<file path="config.mk">
export PLATFORM = asap7
export DESIGN_NAME = fetch_unit
export DESIGN_NICKNAME = d
export VERILOG_FILES = /design/src/rtl/rvn_fetch_pkg.sv /design/src/rtl/fetch_fifo.sv /design/src/rtl/fetch_unit.sv
export SDC_FILE = /design/constraint.sdc
export NUM_CORES = 1
export LEC_CHECK = 0
export BUFFER_PORTS_ARGS = -buffer_cell BUFx2_ASAP7_75t_R
export CAP_MARGIN = 10
export CORE_MARGIN = 0.75
export CORE_UTILIZATION = 50
export CORNER = WC
export DETAILED_ROUTE_END_ITERATION = 8
export GPL_TIMING_DRIVEN = 1
export PLACE_DENSITY_LB_ADDON = 0.05
export SYNTH_ARGS = -nofsm -noshare
export SYNTH_HDL_FRONTEND = slang
export SYNTH_SLANG_ARGS = --single-unit
</file>
<file path="constraint.sdc">
# times in ps, capacitances in fF
create_clock -name clk -period 560 [get_ports clk]
set_input_delay 28 -clock clk [delete_from_list [all_inputs] [get_ports clk]]
set_output_delay 28 -clock clk [all_outputs]
set_load 2 [all_outputs]
</file>
<file path="src/rtl/rvn_fetch_pkg.sv">
// Shared types and constants for the instruction-fetch stage.
package rvn_fetch_pkg;

    localparam int XLEN = 32;
    localparam logic [XLEN-1:0] INSTR_NOP = 32'h0000_0013;

    typedef enum logic [1:0] {
        ST_RUN  = 2'd0,
        ST_TRAP = 2'd1,
        ST_HALT = 2'd2
    } fetch_state_e;

endpackage

</file>
<file path="src/rtl/fetch_fifo.sv">
// Fetch buffer ring: entries are allocated on request acceptance, filled in
// order by responses, and popped by decode. Flush frees every entry at once.
module fetch_fifo
    import rvn_fetch_pkg::*;
#(
    parameter int DEPTH = 2,
    localparam int AW = $clog2(DEPTH)
) (
    input  logic            clk,
    input  logic            rst_n,
    input  logic            i_alloc,
    input  logic [XLEN-1:0] i_alloc_pc,
    input  logic            i_fill,
    input  logic [XLEN-1:0] i_fill_data,
    input  logic            i_pop,
    input  logic            i_flush,
    output logic            o_full,
    output logic            o_head_filled,
    output logic [XLEN-1:0] o_head_pc,
    output logic [XLEN-1:0] o_head_instr,
    output logic [AW:0]     o_unfilled
);

    logic [AW-1:0]   r_head;
    logic [AW-1:0]   r_tail;
    logic [AW-1:0]   r_fill;
    logic [AW:0]     r_count;
    logic [AW:0]     r_unfilled;
    logic [DEPTH-1:0] r_filled;
    logic [XLEN-1:0] r_pc    [DEPTH];
    logic [XLEN-1:0] r_instr [DEPTH];

    logic             w_alloc;
    logic             w_fill;
    logic             w_pop;
    logic [DEPTH-1:0] w_filled_next;

    assign w_alloc = i_alloc && !i_flush;
    assign w_fill  = i_fill  && !i_flush;
    assign w_pop   = i_pop   && !i_flush;

    // Responses arrive in order, so filled entries always sit between head and r_fill.
    for (genvar gi = 0; gi < DEPTH; gi++) begin : g_filled
        assign w_filled_next[gi] = (w_alloc && r_tail == AW'(gi)) ? 1'b0 :
                                   (w_fill  && r_fill == AW'(gi)) ? 1'b1 :
                                   (w_pop   && r_head == AW'(gi)) ? 1'b0 :
                                   r_filled[gi];
    end

    always_ff @(posedge clk or negedge rst_n) begin
        if (!rst_n) begin
            r_head     <= '0;
            r_tail     <= '0;
            r_fill     <= '0;
            r_count    <= '0;
            r_unfilled <= '0;
            r_filled   <= '0;
        end else if (i_flush) begin
            r_head     <= '0;
            r_tail     <= '0;
            r_fill     <= '0;
            r_count    <= '0;
            r_unfilled <= '0;
            r_filled   <= '0;
        end else begin
            if (w_alloc) r_tail <= r_tail + AW'(1);
            if (w_fill)  r_fill <= r_fill + AW'(1);
            if (w_pop)   r_head <= r_head + AW'(1);
            r_count    <= r_count + (AW+1)'(w_alloc) - (AW+1)'(w_pop);
            r_unfilled <= r_unfilled + (AW+1)'(w_alloc) - (AW+1)'(w_fill);
            r_filled   <= w_filled_next;
        end
    end

    always_ff @(posedge clk) begin
        if (w_alloc) r_pc[r_tail]    <= i_alloc_pc;
        if (w_fill)  r_instr[r_fill] <= i_fill_data;
    end

    assign o_full        = (r_count == (AW+1)'(DEPTH));
    assign o_head_filled = r_filled[r_head];
    assign o_head_pc     = r_pc[r_head];
    assign o_head_instr  = r_instr[r_head];
    assign o_unfilled    = r_unfilled;

endmodule

</file>
<file path="src/rtl/fetch_unit.sv">
// Instruction-fetch stage: fetch PC, in-order imem requests, stale-response
// dropping on redirect. Optional misaligned-target trap: RVN_FETCH_MISALIGN_EN.
module fetch_unit
    import rvn_fetch_pkg::*;
#(
    parameter logic [XLEN-1:0] RESET_PC   = 32'h0000_0000,
    parameter int              FIFO_DEPTH = 2
) (
    input  logic            clk,
    input  logic            rst_n,
    input  logic            redirect_valid,
    input  logic [XLEN-1:0] redirect_pc,
    output logic            imem_req_valid,
    input  logic            imem_req_ready,
    output logic [XLEN-1:0] imem_req_addr,
    input  logic            imem_rsp_valid,
    input  logic [XLEN-1:0] imem_rsp_data,
    output logic            if_valid,
    input  logic            if_ready,
    output logic [XLEN-1:0] if_pc,
    output logic [XLEN-1:0] if_instr,
    output logic            if_misaligned
);

    localparam int AW     = $clog2(FIFO_DEPTH);
    localparam int DROP_W = 8;

    fetch_state_e      r_state;
    logic [XLEN-1:0]   r_fetch_pc;
    logic [DROP_W-1:0] r_drop_cnt;

    logic              w_full;
    logic              w_head_filled;
    logic [XLEN-1:0]   w_head_pc;
    logic [XLEN-1:0]   w_head_instr;
    logic [AW:0]       w_unfilled;
    logic              w_run;
    logic              w_pop;
    logic              w_req_valid;
    logic              w_req_fire;
    logic              w_fill;
    logic [XLEN-1:0]   w_redir_pc;
    logic [DROP_W-1:0] w_drop_redirect;

    assign w_run = (r_state == ST_RUN);
    assign w_pop = w_run && w_head_filled && if_ready;

    // A full buffer still accepts a request when decode frees the head this cycle,
    // which keeps throughput at one instruction per cycle.
    assign w_req_valid = rst_n && w_run && (!w_full || w_pop) && !redirect_valid;
    assign w_req_fire  = w_req_valid && imem_req_ready;
    assign w_fill      = imem_rsp_valid && (r_drop_cnt == '0) && !redirect_valid;

    // Every unfilled entry becomes a stale in-flight response; one landing now is already consumed.
    assign w_drop_redirect = r_drop_cnt + DROP_W'(w_unfilled) - DROP_W'(imem_rsp_valid);

`ifdef RVN_FETCH_MISALIGN_EN
    logic [XLEN-1:0] r_trap_pc;
    logic            w_misaligned;
    logic            w_trap;
    assign w_misaligned = (redirect_pc[1:0] != 2'b00);
    assign w_redir_pc   = redirect_pc;
    assign w_trap       = (r_state == ST_TRAP);
`else
    assign w_redir_pc   = redirect_pc & 32'hFFFF_FFFC;
`endif

    always_ff @(posedge clk or negedge rst_n) begin
        if (!rst_n) begin
            r_state    <= ST_RUN;
            r_fetch_pc <= RESET_PC;
            r_drop_cnt <= '0;
`ifdef RVN_FETCH_MISALIGN_EN
            r_trap_pc  <= '0;
`endif
        end else if (redirect_valid) begin
            r_fetch_pc <= w_redir_pc;
            r_drop_cnt <= w_drop_redirect;
`ifdef RVN_FETCH_MISALIGN_EN
            r_state    <= w_misaligned ? ST_TRAP : ST_RUN;
            r_trap_pc  <= redirect_pc;
`else
            r_state    <= ST_RUN;
`endif
        end else begin
            if (imem_rsp_valid && r_drop_cnt != '0) r_drop_cnt <= r_drop_cnt - DROP_W'(1);
            if (w_req_fire) r_fetch_pc <= r_fetch_pc + 32'd4;
`ifdef RVN_FETCH_MISALIGN_EN
            if (r_state == ST_TRAP && if_ready) r_state <= ST_HALT;
`endif
        end
    end

    fetch_fifo #(
        .DEPTH (FIFO_DEPTH)
    ) u_fifo (
        .clk           (clk),
        .rst_n         (rst_n),
        .i_alloc       (w_req_fire),
        .i_alloc_pc    (r_fetch_pc),
        .i_fill        (w_fill),
        .i_fill_data   (imem_rsp_data),
        .i_pop         (w_pop),
        .i_flush       (redirect_valid),
        .o_full        (w_full),
        .o_head_filled (w_head_filled),
        .o_head_pc     (w_head_pc),
        .o_head_instr  (w_head_instr),
        .o_unfilled    (w_unfilled)
    );

    assign imem_req_valid = w_req_valid;
    assign imem_req_addr  = r_fetch_pc;

`ifdef RVN_FETCH_MISALIGN_EN
    assign if_valid      = w_trap || w_head_filled;
    assign if_pc         = w_trap ? r_trap_pc : (w_head_filled ? w_head_pc : '0);
    assign if_instr      = w_trap ? INSTR_NOP : (w_head_filled ? w_head_instr : '0);
    assign if_misaligned = w_trap;
`else
    assign if_valid      = w_head_filled;
    assign if_pc         = w_head_filled ? w_head_pc : '0;
    assign if_instr      = w_head_filled ? w_head_instr : '0;
    assign if_misaligned = 1'b0;
`endif

endmodule

</file>
==> metrics.md, run 1 <==
| Metric | Value |
|---|---|
| Pin count of the biggest net entering global routing | `57` |
| PD cells | `5500 nW/um^2` |
| Commonest non-fill, non-tap cell in the layout | `BUFx2` |
| I/O pins | `169` |
| Yosys cell types | `34` |
| Max Buffers Root-to-Sink | `2` |
| Worst Skew | `9.32 ps` |
| # DRC | `0` |
| Total global routing overflow | `0` |
| CP Capture Type | `flip-flop` |
| Period Utilization, post-route | `0.976` |
| Global-route wire length before repair | `4.41 mm` |
| Reg power frac | `0.447` |
| Vias | `10200` |
| N_diodes | `0` |
| Logic pwr share | `0.278` |
| Vias in the first global route | `9411` |
| Core area | `256 sq um` |
| Post-Place Cells | `1280` |
| Compound-gate portion of the synthesized area | `0.241` |
| Root Buffer | `BUFx4` |
| Gate Count Post-Synth | `1045` |
| I/O Buffers | `161` |
| Leakage power | `1960 nW` |
| HP Start | `imem_rsp_data[6]` |
| Share of layout cells above drive strength 1 | `0.448` |
| H-tree depth | `4` |
| Kind of critical path | `flip-flop to flip-flop` |
| Adder-Cell Fraction of Synth Area | `0.00157` |
| CP max stage cell | `DFFASRHQNx1` |
| Clock slew at reported path FFs | `26 ps` |
| Hpwl dp | `1.82 mm` |
| Main combinational cell family by area after synthesis | `compound AO/OA/AOI/OAI gates` |
| Yosys Warn Count | `1` |
| GPL Wtd Cong | `0.553` |
| Internal power | `0.000627 W` |
| Setup crit start kind | `flip-flop` |
| Chip height | `17.6 microns` |
| Number of detailed-route iterations in the first pass | `4` |
| Critical path arrival | `639 ps` |
| Sw frac | `0.296` |
| Slew HR | `0.375` |
| Fin cells | `1521` |
| Post-synthesis sequential area ratio | `0.416` |
| Fin nets | `1461` |
| Routed len/inst | `1.82 microns` |
| Die Wd | `17.6 microns` |
| Worst Path Buf+Inv | `3` |
| Via density | `6.72` |
| HP Class | `input port to flip-flop` |
| Initial core utilization | `0.506` |
| RSZ-0062 raised after global routing | `yes` |
| Setup Viol. Count Final | `0` |
| Critical Path Max Stage Delay | `102 ps` |
| Switching Power | `0.000265 W` |
| CTS tree | `built` |
| Simple-gate area share of the yosys netlist | `0.205` |
| Final min period | `546 ps` |
| Xor/xnor share of the synthesized area | `0.0161` |
| Final setup TNS | `0 ps` |
| CP max FO | `5` |
| Worst skew pair latency | `127 ps` |
| Row count | `59` |
| Mean post-synth cell area | `0.124 sq um` |
| DR iter-0 viols | `248` |
| Worst r2r src | `imem_req_addr[4]` |
| Final hold vios | `0` |
| WL final | `2.77 mm` |
| Crit-path leading delay family | `simple AND/OR/NAND/NOR gates` |
| Actual slew at the worst max-slew pin | `200 ps` |
| Synthesized area | `130 sq um` |
| Peak VDD IR | `2.56 mV` |
| CTS Buf Count | `17` |
| DIE AREA | `310 sq um` |
| Most frequent cells in the layout | `400 x BUFx2, 124 x DFFHQNx1, 123 x INVx1, 109 x NAND2x1, 109 x AO21x1` |
| Area grow syn2layout | `25.2%` |
| CTS sink cnt | `171` |
| Synth Register Bits | `171` |
| Top cell by count, worst path | `BUFx2` |
| Status | `finished clean` |
| Cell Chain, Critical Path | `OR5x1, OR3x1, BUFx2, OR4x1, INVx1, AND4x1, AO221x1, BUFx2` |
| Total track usage | `0.109` |
| Final slew viol count | `0` |
| CP required | `653 ps` |
| MaxCap Viol Count | `0` |
| Max Freq | `1830 MHz` |
| Clock share of power | `0.275` |
| DRT antenna net count | `0` |
| Crit path launch | `imem_req_addr[4]` |
sequential cells by signal (all words and copies together), names as in the netlist, 2 cells and up:
name and flops:
u_fifo.r_instr 64, u_fifo.r_pc 60, imem_req_addr 30, r_drop_cnt 8
u_fifo.o_unfilled 2, u_fifo.r_count 2, u_fifo.r_filled 2
worst paths after layout:
path                       slack, ps              endpoint  cells after the start
setup / recovery                  14     imem_req_addr[25]                      8
hold / removal                     6  u_fifo.r_instr[0][6]                      6
setup reg to reg                  14     imem_req_addr[25]                      8
hold reg to reg                   98     u_fifo.r_pc[0][6]                      2
max in group asynchronous        415     imem_req_addr[24]                      6
min in group asynchronous          8      imem_req_addr[2]                      5
synthesized netlist by cell type:
library cell    n  area [sq um]
AND2x2         11         0.962
AND3x1         15          1.31
AND4x1          6         0.612
AND5x1          3         0.350
AO21x1        109          9.54
AO221x1         8          1.17
AO222x2         1         0.175
AO22x1          5         0.656
AO31x2          1         0.233
AO32x1         16          1.87
AOI211x1        2         0.350
AOI21x1         3         0.350
AOI22x1         1         0.146
BUFx2         139          10.1
BUFx3           1        0.0875
DFFASRHQNx1    47          17.8
DFFHQNx1      124          36.2
FAx1            1         0.204
INVx1         123          5.38
NAND2x1       109          9.54
NAND3x1         1         0.160
NOR2x1         74          6.47
NOR3x1          1         0.160
OA211x2        71          8.28
OA21x2         74          7.55
OAI21x1         8         0.933
OR2x2          10         0.875
OR3x1          46          4.02
OR4x1          12          1.22
OR5x1           8         0.933
TIEHIx1         1        0.0437
TIELOx1         1        0.0437
XNOR2x2        10          1.60
XOR2x2          3         0.481
routing by layer:
layer	vias up	global-route usage	part of all wire	wire length [microns]
M5	0	0.0262	0.030	82
M4	117	0.0292	0.087	242
M6	0	0	0	0
M3	527	0.222	0.49	1360
M2	5494	0.256	0.39	1080
M7	-	0	0	0
M1	4079	-	-	-
power by group through the flow:
| stage | registers, W | logic (W) | clock network (W) |
|---|---|---|---|
| floorplan | 0.000406 | 0.000187 | 0 |
| global placement | 0.000408 | 0.000220 | 0 |
| detailed placement | 0.000408 | 0.000221 | 0 |
| CTS | 0.000400 | 0.000248 | 0.000247 |
| global route | 0.000404 | 0.000263 | 0.000258 |
| finish | 0.000400 | 0.000249 | 0.000245 |
area by class of cell:
cell class	count	area, sq um
sequential	171	54.0
tie	52	2.27
inverter	123	5.38
clock buffer	20	3.95
clock inverter	12	2.49
multi-input combinational	609	60.2
timing repair buffer	416	30.9
tap	118	3.44
fill	1450	93.8
stage by stage:
| step | total power, W | instance area (sq um) | setup slack [ps] | utilization | hold WS [ps] |
|---|---|---|---|---|---|
| after global placement | 0.000628 | 141 | 47.4 | 0.549 | 68.2 |
| after floorplan | 0.000593 | 132 | 33.3 | - | -0.248 |
| after CTS | 0.000895 | 162 | 9.87 | 0.632 | 0.200 |
| after detailed placement | 0.000629 | 141 | 44.2 | 0.549 | 68.6 |
| after global routing | 0.000924 | 163 | -0.365 | 0.634 | 1.21 |
| final | 0.000894 | 163 | 13.7 | 0.634 | 6.42 |
worst min-delay path: cells and delay by family:
kind,cells,cell delay (ps)
simple gates,1,12
buf+inv,4,90
compound gates,1,23
cell families (layout without fill, tap and decap cells):
group	after synthesis	count (layout)
XOR/XNOR	13	13
adder cells (fa/ha/maj)	1	1
buffers and inverters	263	571
AO/OA/AOI/OAI	299	299
other	2	52
AND/OR/NAND/NOR	296	296
flip-flops	171	171
what timing repair did:
action / CTS / global route
endpoints found under the hold margin: 146 / 4
hold buffers: 204 / 4
gates resized for setup: 0 / 5
setup endpoints to repair: 0 / 64
setup buffers: 0 / 1
Power figures use the tool's default switching activity.
==> run 2: changes to the inputs <==
Settings changed: ABC_AREA set to 1, SLEW_MARGIN set to 40.
==> run 2 against run 1 <==
Non-clock buffer count shrank 24. Setup slack gained 10 ps. Register-to-register slack gained 11 ps. Clock-buffer cell count grew 1. Cell count grew 4.6%. Die area grew 2.8%. First-iteration DRC count shrank 1.6%. Critical endpoint is now if_instr[24].
==> metrics.md, run 2 <==
| Metric | Value |
|---|---|
| Status | `finished clean` |
| Row count | `60 (+1.7%)` |
| Max reg flops | `64 (unchanged)` |
| Mean post-synth cell area | `0.125 sq um (+0.84%)` |
| Chip height | `17.9 microns (+1.4%)` |
| Synthesized area | `134 sq um (+3.1%)` |
| Synth area leaders | `DFFHQNx1 27%, DFFASRHQNx1 13%, NOR2x1 13%, AO21x1 11%, OA21x2 5.8%` |
| CTS sink cnt | `171 (unchanged)` |
| Worst Skew | `11.0 ps (+1.72 ps)` |
| Period Utilization, post-route | `0.958 (-0.0179)` |
| Final slew viol count | `0 (unchanged)` |
| M4 Track Usage GR | `0.0288 (-0.000423)` |
| Reg power frac | `0.420 (-0.027)` |
| Compound-gate portion of the synthesized area | `0.219 (-0.0222)` |
| Total track usage | `0.106 (-0.00258)` |
| Final hold vios | `0 (unchanged)` |
| Root Buffer | `BUFx4` |
| Actual slew at the worst max-slew pin | `173 ps (-26.4 ps)` |
| Fin nets | `1529 (+4.7%)` |
| Design area | `171 sq um (+5.1%)` |
| CTS Buf Count | `17 (unchanged)` |
| Vias in the first global route | `9644 (+2.5%)` |
| Pin count of the biggest net entering global routing | `66 (+16%)` |
| GPL Wtd Cong | `0.537 (-2.9%)` |
| Global-route wire length before repair | `4.49 mm (+1.7%)` |
| Slew HR | `0.458 (+0.0825)` |
| Initial core utilization | `0.506 (about the same)` |
| Leakage power | `2200 nW (+12%)` |
| DRT antenna net count | `0 (unchanged)` |
| CP Capture Type | `output pin` |
| Max Freq | `1860 MHz (+1.9%)` |
| Routing usage on M3 | `0.215 (-0.00665)` |
| Storage cell area | `54.0 sq um (unchanged)` |
| Simple-gate area share of the yosys netlist | `0.273 (+0.0684)` |
| Share of layout cells above drive strength 1 | `0.405 (-0.0432)` |
| Ys flop type | `DFFHQNx1` |
| DIE AREA | `319 sq um (+2.8%)` |
| H-tree depth | `4 (unchanged)` |
| GR Util M2 | `0.253 (-0.00294)` |
| Peak VDD IR | `2.39 mV (-6.7%)` |
| Gate Count Post-Synth | `1068 (+2.2%)` |
| Setup Viol. Count Final | `0 (unchanged)` |
| Worst skew pair latency | `128 ps (about the same)` |
| Hpwl dp | `1.83 mm (+0.85%)` |
| Routed len/inst | `1.76 microns (-3.1%)` |
| Synth area leader | `DFFHQNx1` |
| I/O pins | `169 (unchanged)` |
| Max Buffers Root-to-Sink | `2 (unchanged)` |
| Most frequent cells in the layout | `368 x BUFx2, 199 x NOR2x1, 162 x AO21x1, 124 x DFFHQNx1, 88 x INVx1` |
| Xor/xnor share of the synthesized area | `0.0312 (+0.0151)` |
| MaxCap Viol Count | `0 (unchanged)` |
| Final setup TNS | `0 ps (unchanged)` |
| Number of detailed-route iterations in the first pass | `4 (unchanged)` |
| Via density | `6.40 (-4.7%)` |
| Yosys cell types | `35 (+2.9%)` |
| Kind of critical path | `flip-flop to output pin` |
| RSZ-0062 raised after global routing | `no` |
| DR iter-0 viols | `244 (-1.6%)` |
| Top cell type's share of synthesized area | `0.270 (-0.00826)` |
| # DRC | `0 (unchanged)` |
| DP Area | `149 sq um (+6.0%)` |
| Total global routing overflow | `0 (unchanged)` |
| Critical path arrival | `508 ps (-131 ps)` |
| WL M4 | `239 microns (-1.2%)` |
| Asr flop ratio synth | `0.275 (unchanged)` |
| M2 WL | `1.13 mm (+4.8%)` |
| CP max FO | `24 (+19)` |
| Setup crit start kind | `flip-flop` |
| Final min period | `536 ps (-10.0 ps)` |
| Yosys Warn Count | `1 (unchanged)` |
| CTS tree | `built` |
| I/O Buffers | `161 (unchanged)` |
| N_diodes | `0 (unchanged)` |
| HP Class | `input port to asynchronous set/reset pin` |
| Adder-Cell Fraction of Synth Area | `0.00153 (-0.0000466)` |
| Core area | `264 sq um (+3.1%)` |
| Area occupied by multi-input gates | `70.2 sq um (+17%)` |
| Commonest non-fill, non-tap cell in the layout | `BUFx2` |
| Area grow syn2layout | `27.7%` |
| Main combinational cell family by area after synthesis | `simple AND/OR/NAND/NOR gates` |
| WL final | `2.80 mm (+1.3%)` |
| Sw frac | `0.314 (+0.0178)` |
| Vias | `10200 (-0.27%)` |
| FILL cells | `1564 (+7.9%)` |
| Internal power | `0.000636 W (+1.5%)` |
| PD cells | `5450 nW/um^2 (-0.93%)` |
| Most flops, register | `u_fifo.r_instr` |
| Clock share of power | `0.274 (about the same)` |
| M3 routed WL | `1.35 mm (-0.66%)` |
| Die Wd | `17.9 microns (+1.4%)` |
| GR peak layer | `M2` |
| Synth top cells by count | `199 x NOR2x1, 162 x AO21x1, 124 x DFFHQNx1` |
| Count leader, synth | `NOR2x1` |
| Logic pwr share | `0.306 (+0.028)` |
| Clock slew at reported path FFs | `30 ps (+4 ps)` |
| CP required | `532 ps (-121 ps)` |
| Post-synthesis sequential area ratio | `0.403 (-0.0123)` |
| Switching Power | `0.000292 W (+10%)` |
| Synth Register Bits | `171 (unchanged)` |
==> run 2: cell count changes after synthesis, sizes merged, moves of 23 or more <==
cell / before / now
AND2: 11 / 52
AND3: 15 / 42
AO21: 109 / 162
BUF: 140 / 71
INV: 123 / 91
NOR2: 74 / 200
OA211: 71 / 2
OAI21: 8 / 31
OR3: 46 / 8
==> run 2: layout make-up <==
cell class                 count  area share
multi-input combinational    733       0.411
clock inverter                11      0.0119
timing repair buffer         392       0.179
tie                           52      0.0133
sequential                   171       0.316
clock buffer                  21      0.0251
inverter                      91      0.0237
tap                          120      0.0205
==> run 2: cells by family (layout without fill, tap and decap cells) <==
kind of cell,count (synthesis),count (layout)
xor gates and xnor gates,26,26
other,2,52
and+or+nand+nor,408,408
DFF,171,171
buffers and inverters,162,515
AOI/OAI and AO/OA,298,298
adders and majority gates,1,1
==> run 2: repair_timing <==
item | 4_1_cts | 5_1_grt
gates cloned | 0 | 1
hold endpoints to repair | 149 | 6
hold buffers | 179 | 6
pin swaps | 0 | 2
endpoints found under the setup margin | 30 | 78
gates resized for setup | 3 | 11
setup buffers | 1 | 6
==> run 2: power groups by stage <==
stage | clock, W | combinational [W] | sequential, W
6_report | 0.000255 | 0.000285 | 0.000390
5_1_grt | 0.000266 | 0.000301 | 0.000394
4_1_cts | 0.000257 | 0.000284 | 0.000391
3_5_place_dp | 0 | 0.000269 | 0.000399
3_3_place_gp | 0 | 0.000266 | 0.000399
2_1_floorplan | 0 | 0.000234 | 0.000395
==> run 2: metrics by stage <==
step                hold slack, ps   util  worst slack [ps]  std cells  total power, W
floorplan                   -0.248      -              62.0       1118        0.000629
global placement              61.4  0.562              29.0       1358        0.000665
detailed placement            61.8  0.565              16.6       1362        0.000668
CTS                         0.0789  0.639              4.56       1574        0.000931
global route                0.0955  0.647              6.04       1591        0.000961
finish                       0.951  0.647              23.7       1591        0.000931
==> run 2: path summary, 6_finish.rpt <==
kind	start	to	slack [ps]	depth (start not counted)
max reg2reg	u_fifo.r_head	u_fifo.r_pc[0][3]	25	11
max in group asynchronous	rst_n	imem_req_addr[4]	494	4
min in group clk	redirect_pc[24]	imem_req_addr[24]	3	6
min	rst_n	imem_req_addr[21]	1	4
min reg2reg	imem_req_addr[7]	imem_req_addr[7]	88	1
max	u_fifo.r_head	if_instr[24]	24	8
==> run 2: routing by layer <==
layer,part of all wire,vias up
M4,0.085,106
M3,0.48,511
M6,0,0
M2,0.40,5417
M7,0,-
M1,-,4155
M5,0.028,0
==> run 2: worst max-delay path, stage by stage, from the launching register on <==
cell and delay, ps:
DFFASRHQNx1 100, BUFx3 44, NAND2x2 20, OAI21x1 31, BUFx6f 37, BUFx10 39
BUFx16f 38, AND2x2 35, BUFx2 32
==> run 3: changes to the inputs <==
Settings changed: CTS_BUF_LIST set to BUFx4_ASAP7_75t_R BUFx8_ASAP7_75t_R BUFx16f_ASAP7_75t_R, SYNTH_HIERARCHICAL set to 1, SYNTH_MINIMUM_KEEP_SIZE set to 0.
==> run 3 against run 2 <==
Setup slack got worse by 7.3 ps. Core utilization increased by 3.4 points. Total power increased by 18%. Largest power group unchanged. Die area increased by 4.7%. Critical endpoint is now imem_req_addr[25]. Cell count increased by 8.0%. Clock skew increased by 1.8 ps. Sequential cell count increased by 4. Hold slack improved by 3.7 ps. Cell area increased by 9.8%.
==> metrics.md, run 3 <==
| Metric | Value |
|---|---|
| Cell Chain, Critical Path | `INVx5, NOR2x1, AO21x2, NAND2x1, NAND2x1, AND4x1, BUFx6f, NOR2x2, BUFx6f, AOI22x1, OAI21x1` |
| Max Freq | `1840 MHz (-1.3%)` |
| CP max stage cell | `DFFASRHQNx1` |
| Critical path arrival | `665 ps (+157 ps)` |
| Synth Register Bits | `175 (+2.3%)` |
| Critical Path Max Stage Delay | `118 ps (+17 ps)` |
| H-tree depth | `4 (unchanged)` |
| CP Capture Type | `flip-flop` |
| HP Class | `input port to flip-flop` |
| DR iter-0 viols | `148 (-39%)` |
| Synthesized area | `141 sq um (+5.2%)` |
| CTS tree | `built` |
| CP required | `681 ps (+149 ps)` |
| Hpwl dp | `1.85 mm (+0.92%)` |
| Ys flop type | `DFFHQNx1` |
| Most frequent cells in the layout | `505 x BUFx2, 169 x NOR2x1, 153 x AO21x1, 144 x AND2x2, 128 x DFFHQNx1` |
| CTS sink cnt | `175 (+2.3%)` |
| Yosys cell types | `43 (+23%)` |
| Worst Skew | `12.8 ps (+1.80 ps)` |
| M4 Track Usage GR | `0.0276 (-0.00119)` |
| Design area | `188 sq um (+9.8%)` |
| M2 WL | `1.24 mm (+9.0%)` |
| RSZ-0062 raised after global routing | `no` |
| Synth area leader | `DFFHQNx1` |
| Commonest non-fill, non-tap cell in the layout | `BUFx2` |
| Clock slew at reported path FFs | `25 ps (-5 ps)` |
| Count leader, synth | `NOR2x1` |
| Yosys Warn Count | `33 (+32)` |
| Final setup TNS | `0 ps (unchanged)` |
| DIE AREA | `334 sq um (+4.7%)` |
| Final hold vios | `0 (unchanged)` |
| WL final | `2.97 mm (+5.8%)` |
| Routed len/inst | `1.73 microns (-2.0%)` |
| GR peak layer | `M2` |
| Final slew viol count | `0 (unchanged)` |
| Pin count of the biggest net entering global routing | `68 (+3.0%)` |
| Slew HR | `0.484 (+0.0264)` |
| Synth top cells by count | `169 x NOR2x1, 154 x AO21x1, 144 x AND2x2` |
| Vias in the first global route | `10400 (+7.6%)` |
| CP max FO | `16 (-33%)` |
| Setup Viol. Count Final | `0 (unchanged)` |
| Setup crit start kind | `flip-flop` |
| DP Area | `154 sq um (+3.0%)` |
| MaxCap Viol Count | `0 (unchanged)` |
| Total global routing overflow | `0 (unchanged)` |
| N_diodes | `0 (unchanged)` |
| Fin nets | `1654 (+8.2%)` |
| Vias | `10800 (+6.0%)` |
| Gate Count Post-Synth | `1056 (-1.1%)` |
| Initial core utilization | `0.510 (+0.00391)` |
| Kind of critical path | `flip-flop to flip-flop` |
| Worst R2R Setup Slack | `16 ps (-8 ps)` |
| I/O Buffers | `163 (+1.2%)` |
| M3 routed WL | `1.43 mm (+5.9%)` |
| PD cells | `5860 nW/um^2 (+7.7%)` |
| Post-synthesis sequential area ratio | `0.392 (-0.0115)` |
| Total track usage | `0.108 (+0.00182)` |
| FILL cells | `1537 (-1.7%)` |
| GR Util M2 | `0.267 (+0.0147)` |
| Actual slew at the worst max-slew pin | `165 ps (-8.46 ps)` |
| Fin cells | `1718 (+8.0%)` |
| Die Wd | `18.3 microns (+2.3%)` |
| Post-Place Cells | `1354 (-0.59%)` |
| Share of layout cells above drive strength 1 | `0.483 (+0.0779)` |
| Top cell type's share of synthesized area | `0.265 (-0.00499)` |
| Max Buffers Root-to-Sink | `2 (unchanged)` |
| CTS Buf Count | `17 (unchanged)` |
| Area grow syn2layout | `33.3%` |
| Via density | `6.28 (-1.9%)` |
| DRT antenna net count | `0 (unchanged)` |
| Row count | `61 (+1.7%)` |
| GPL Wtd Cong | `0.528 (-1.5%)` |
| Worst skew pair latency | `161 ps (+33 ps)` |
| Peak VDD IR | `2.95 mV (+23%)` |
| Synth area leaders | `DFFHQNx1 27%, DFFASRHQNx1 13%, NOR2x1 11%, AO21x1 9.6%, AND2x2 9.0%` |
| Mean post-synth cell area | `0.133 sq um (+6.4%)` |
| Chip height | `18.3 microns (+2.3%)` |
| Status | `finished clean` |
| Period Utilization, post-route | `0.971 (+0.0130)` |
| WL M4 | `222 microns (-7.1%)` |
| I/O pins | `169 (unchanged)` |
| Root Buffer | `BUFx4` |
| Number of detailed-route iterations in the first pass | `3 (-1)` |
| Asr flop ratio synth | `0.269 (-0.00628)` |
| # DRC | `0 (unchanged)` |
| Global-route wire length before repair | `4.84 mm (+7.8%)` |
| Core area | `276 sq um (+4.4%)` |
| Final min period | `544 ps (+7.26 ps)` |
| Routing usage on M3 | `0.211 (-0.00423)` |
| Leakage power | `2360 nW (+7.7%)` |
run 3: cell types whose count changed after synthesis, sizes merged, moves of 5 or more:
cell,previous run,this run
NAND2,92,40
INV,91,67
AO21,162,154
AND3,42,19
AOI21,14,78
AOI22,8,20
OA21,76,10
NOR2,200,174
AND2,52,146
XOR2,24,19
OAI21,31,45
OAI22,0,6
run 3: cell type report:
cell class	instances	area [sq um]	share of cell area
clock buffer	18	5.55	0.0296
inverter	67	3.32	0.0177
multi-input combinational	740	74.0	0.394
timing repair buffer	528	40.3	0.215
tie	54	2.36	0.0126
tap	122	3.56	0.0190
sequential	175	55.1	0.294
clock inverter	14	3.43	0.0183
run 3: repair_timing:
item                       CTS  global route
resized for setup            5             5
setup endpoints to repair   64            74
pin swaps                    0             2
setup buffers                0            13
hold endpoints to repair   156            20
hold buffers               279            38
run 3: cells by family after synthesis:
group / count (synthesis) / share of synthesized area
simple gates: 397 / 0.259
buf+inv: 138 / 0.0816
compound gates: 319 / 0.238
other cells: 3 / 0.000933
fa+ha+maj: 1 / 0.00145
xor+xnor: 23 / 0.0264
flops: 175 / 0.392
run 3: critical path, delay by kind of cell (launching register included):
| kind | cells | cell delay [ps] |
|---|---|---|
| AND/OR/NAND/NOR | 5 | 157 |
| flip-flops | 1 | 118 |
| AO/OA/AOI/OAI | 3 | 93 |
| buffers and inverters | 3 | 127 |
run 3: per-stage QoR:
| stage | util | power (W) | setup WS (ps) | hold slack [ps] |
|---|---|---|---|---|
| after floorplan | - | 0.000706 | 0.709 | -0.248 |
| after global placement | 0.557 | 0.000742 | 27.3 | 62.9 |
| after detailed placement | 0.558 | 0.000744 | 22.6 | 62.9 |
| after CTS | 0.664 | 0.00110 | 1.64 | -52.9 |
| after global routing | 0.680 | 0.00114 | 1.85 | 0.117 |
| final | 0.680 | 0.00110 | 16.4 | 4.65 |
run 3: path summary, 6_finish.rpt:
path,start,to,depth (start not counted)
max,u_fifo/r_head,imem_req_addr[25],11
min,redirect_pc[15],imem_req_addr[15],7
max reg2reg,u_fifo/r_head,imem_req_addr[25],11
min reg2reg,imem_req_addr[11],imem_req_addr[11],1
max in group asynchronous,rst_n,imem_req_addr[13],7
min in group asynchronous,rst_n,imem_req_addr[11],6
run 3: power by group:
group          leakage (nW)  switching (W)  internal (W)
logic                  1690       0.000163      0.000195
registers               525      0.0000405      0.000368
clock network           151       0.000142      0.000188
total                  2360       0.000345      0.000752
run 3: metal layers:
| layer | vias up | share of wire |
|---|---|---|
| M1 | 4421 | - |
| M2 | 5786 | 0.42 |
| M3 | 495 | 0.48 |
| M4 | 94 | 0.075 |
| M5 | 0 | 0.026 |
| M6 | 0 | 0 |
| M7 | - | 0 |
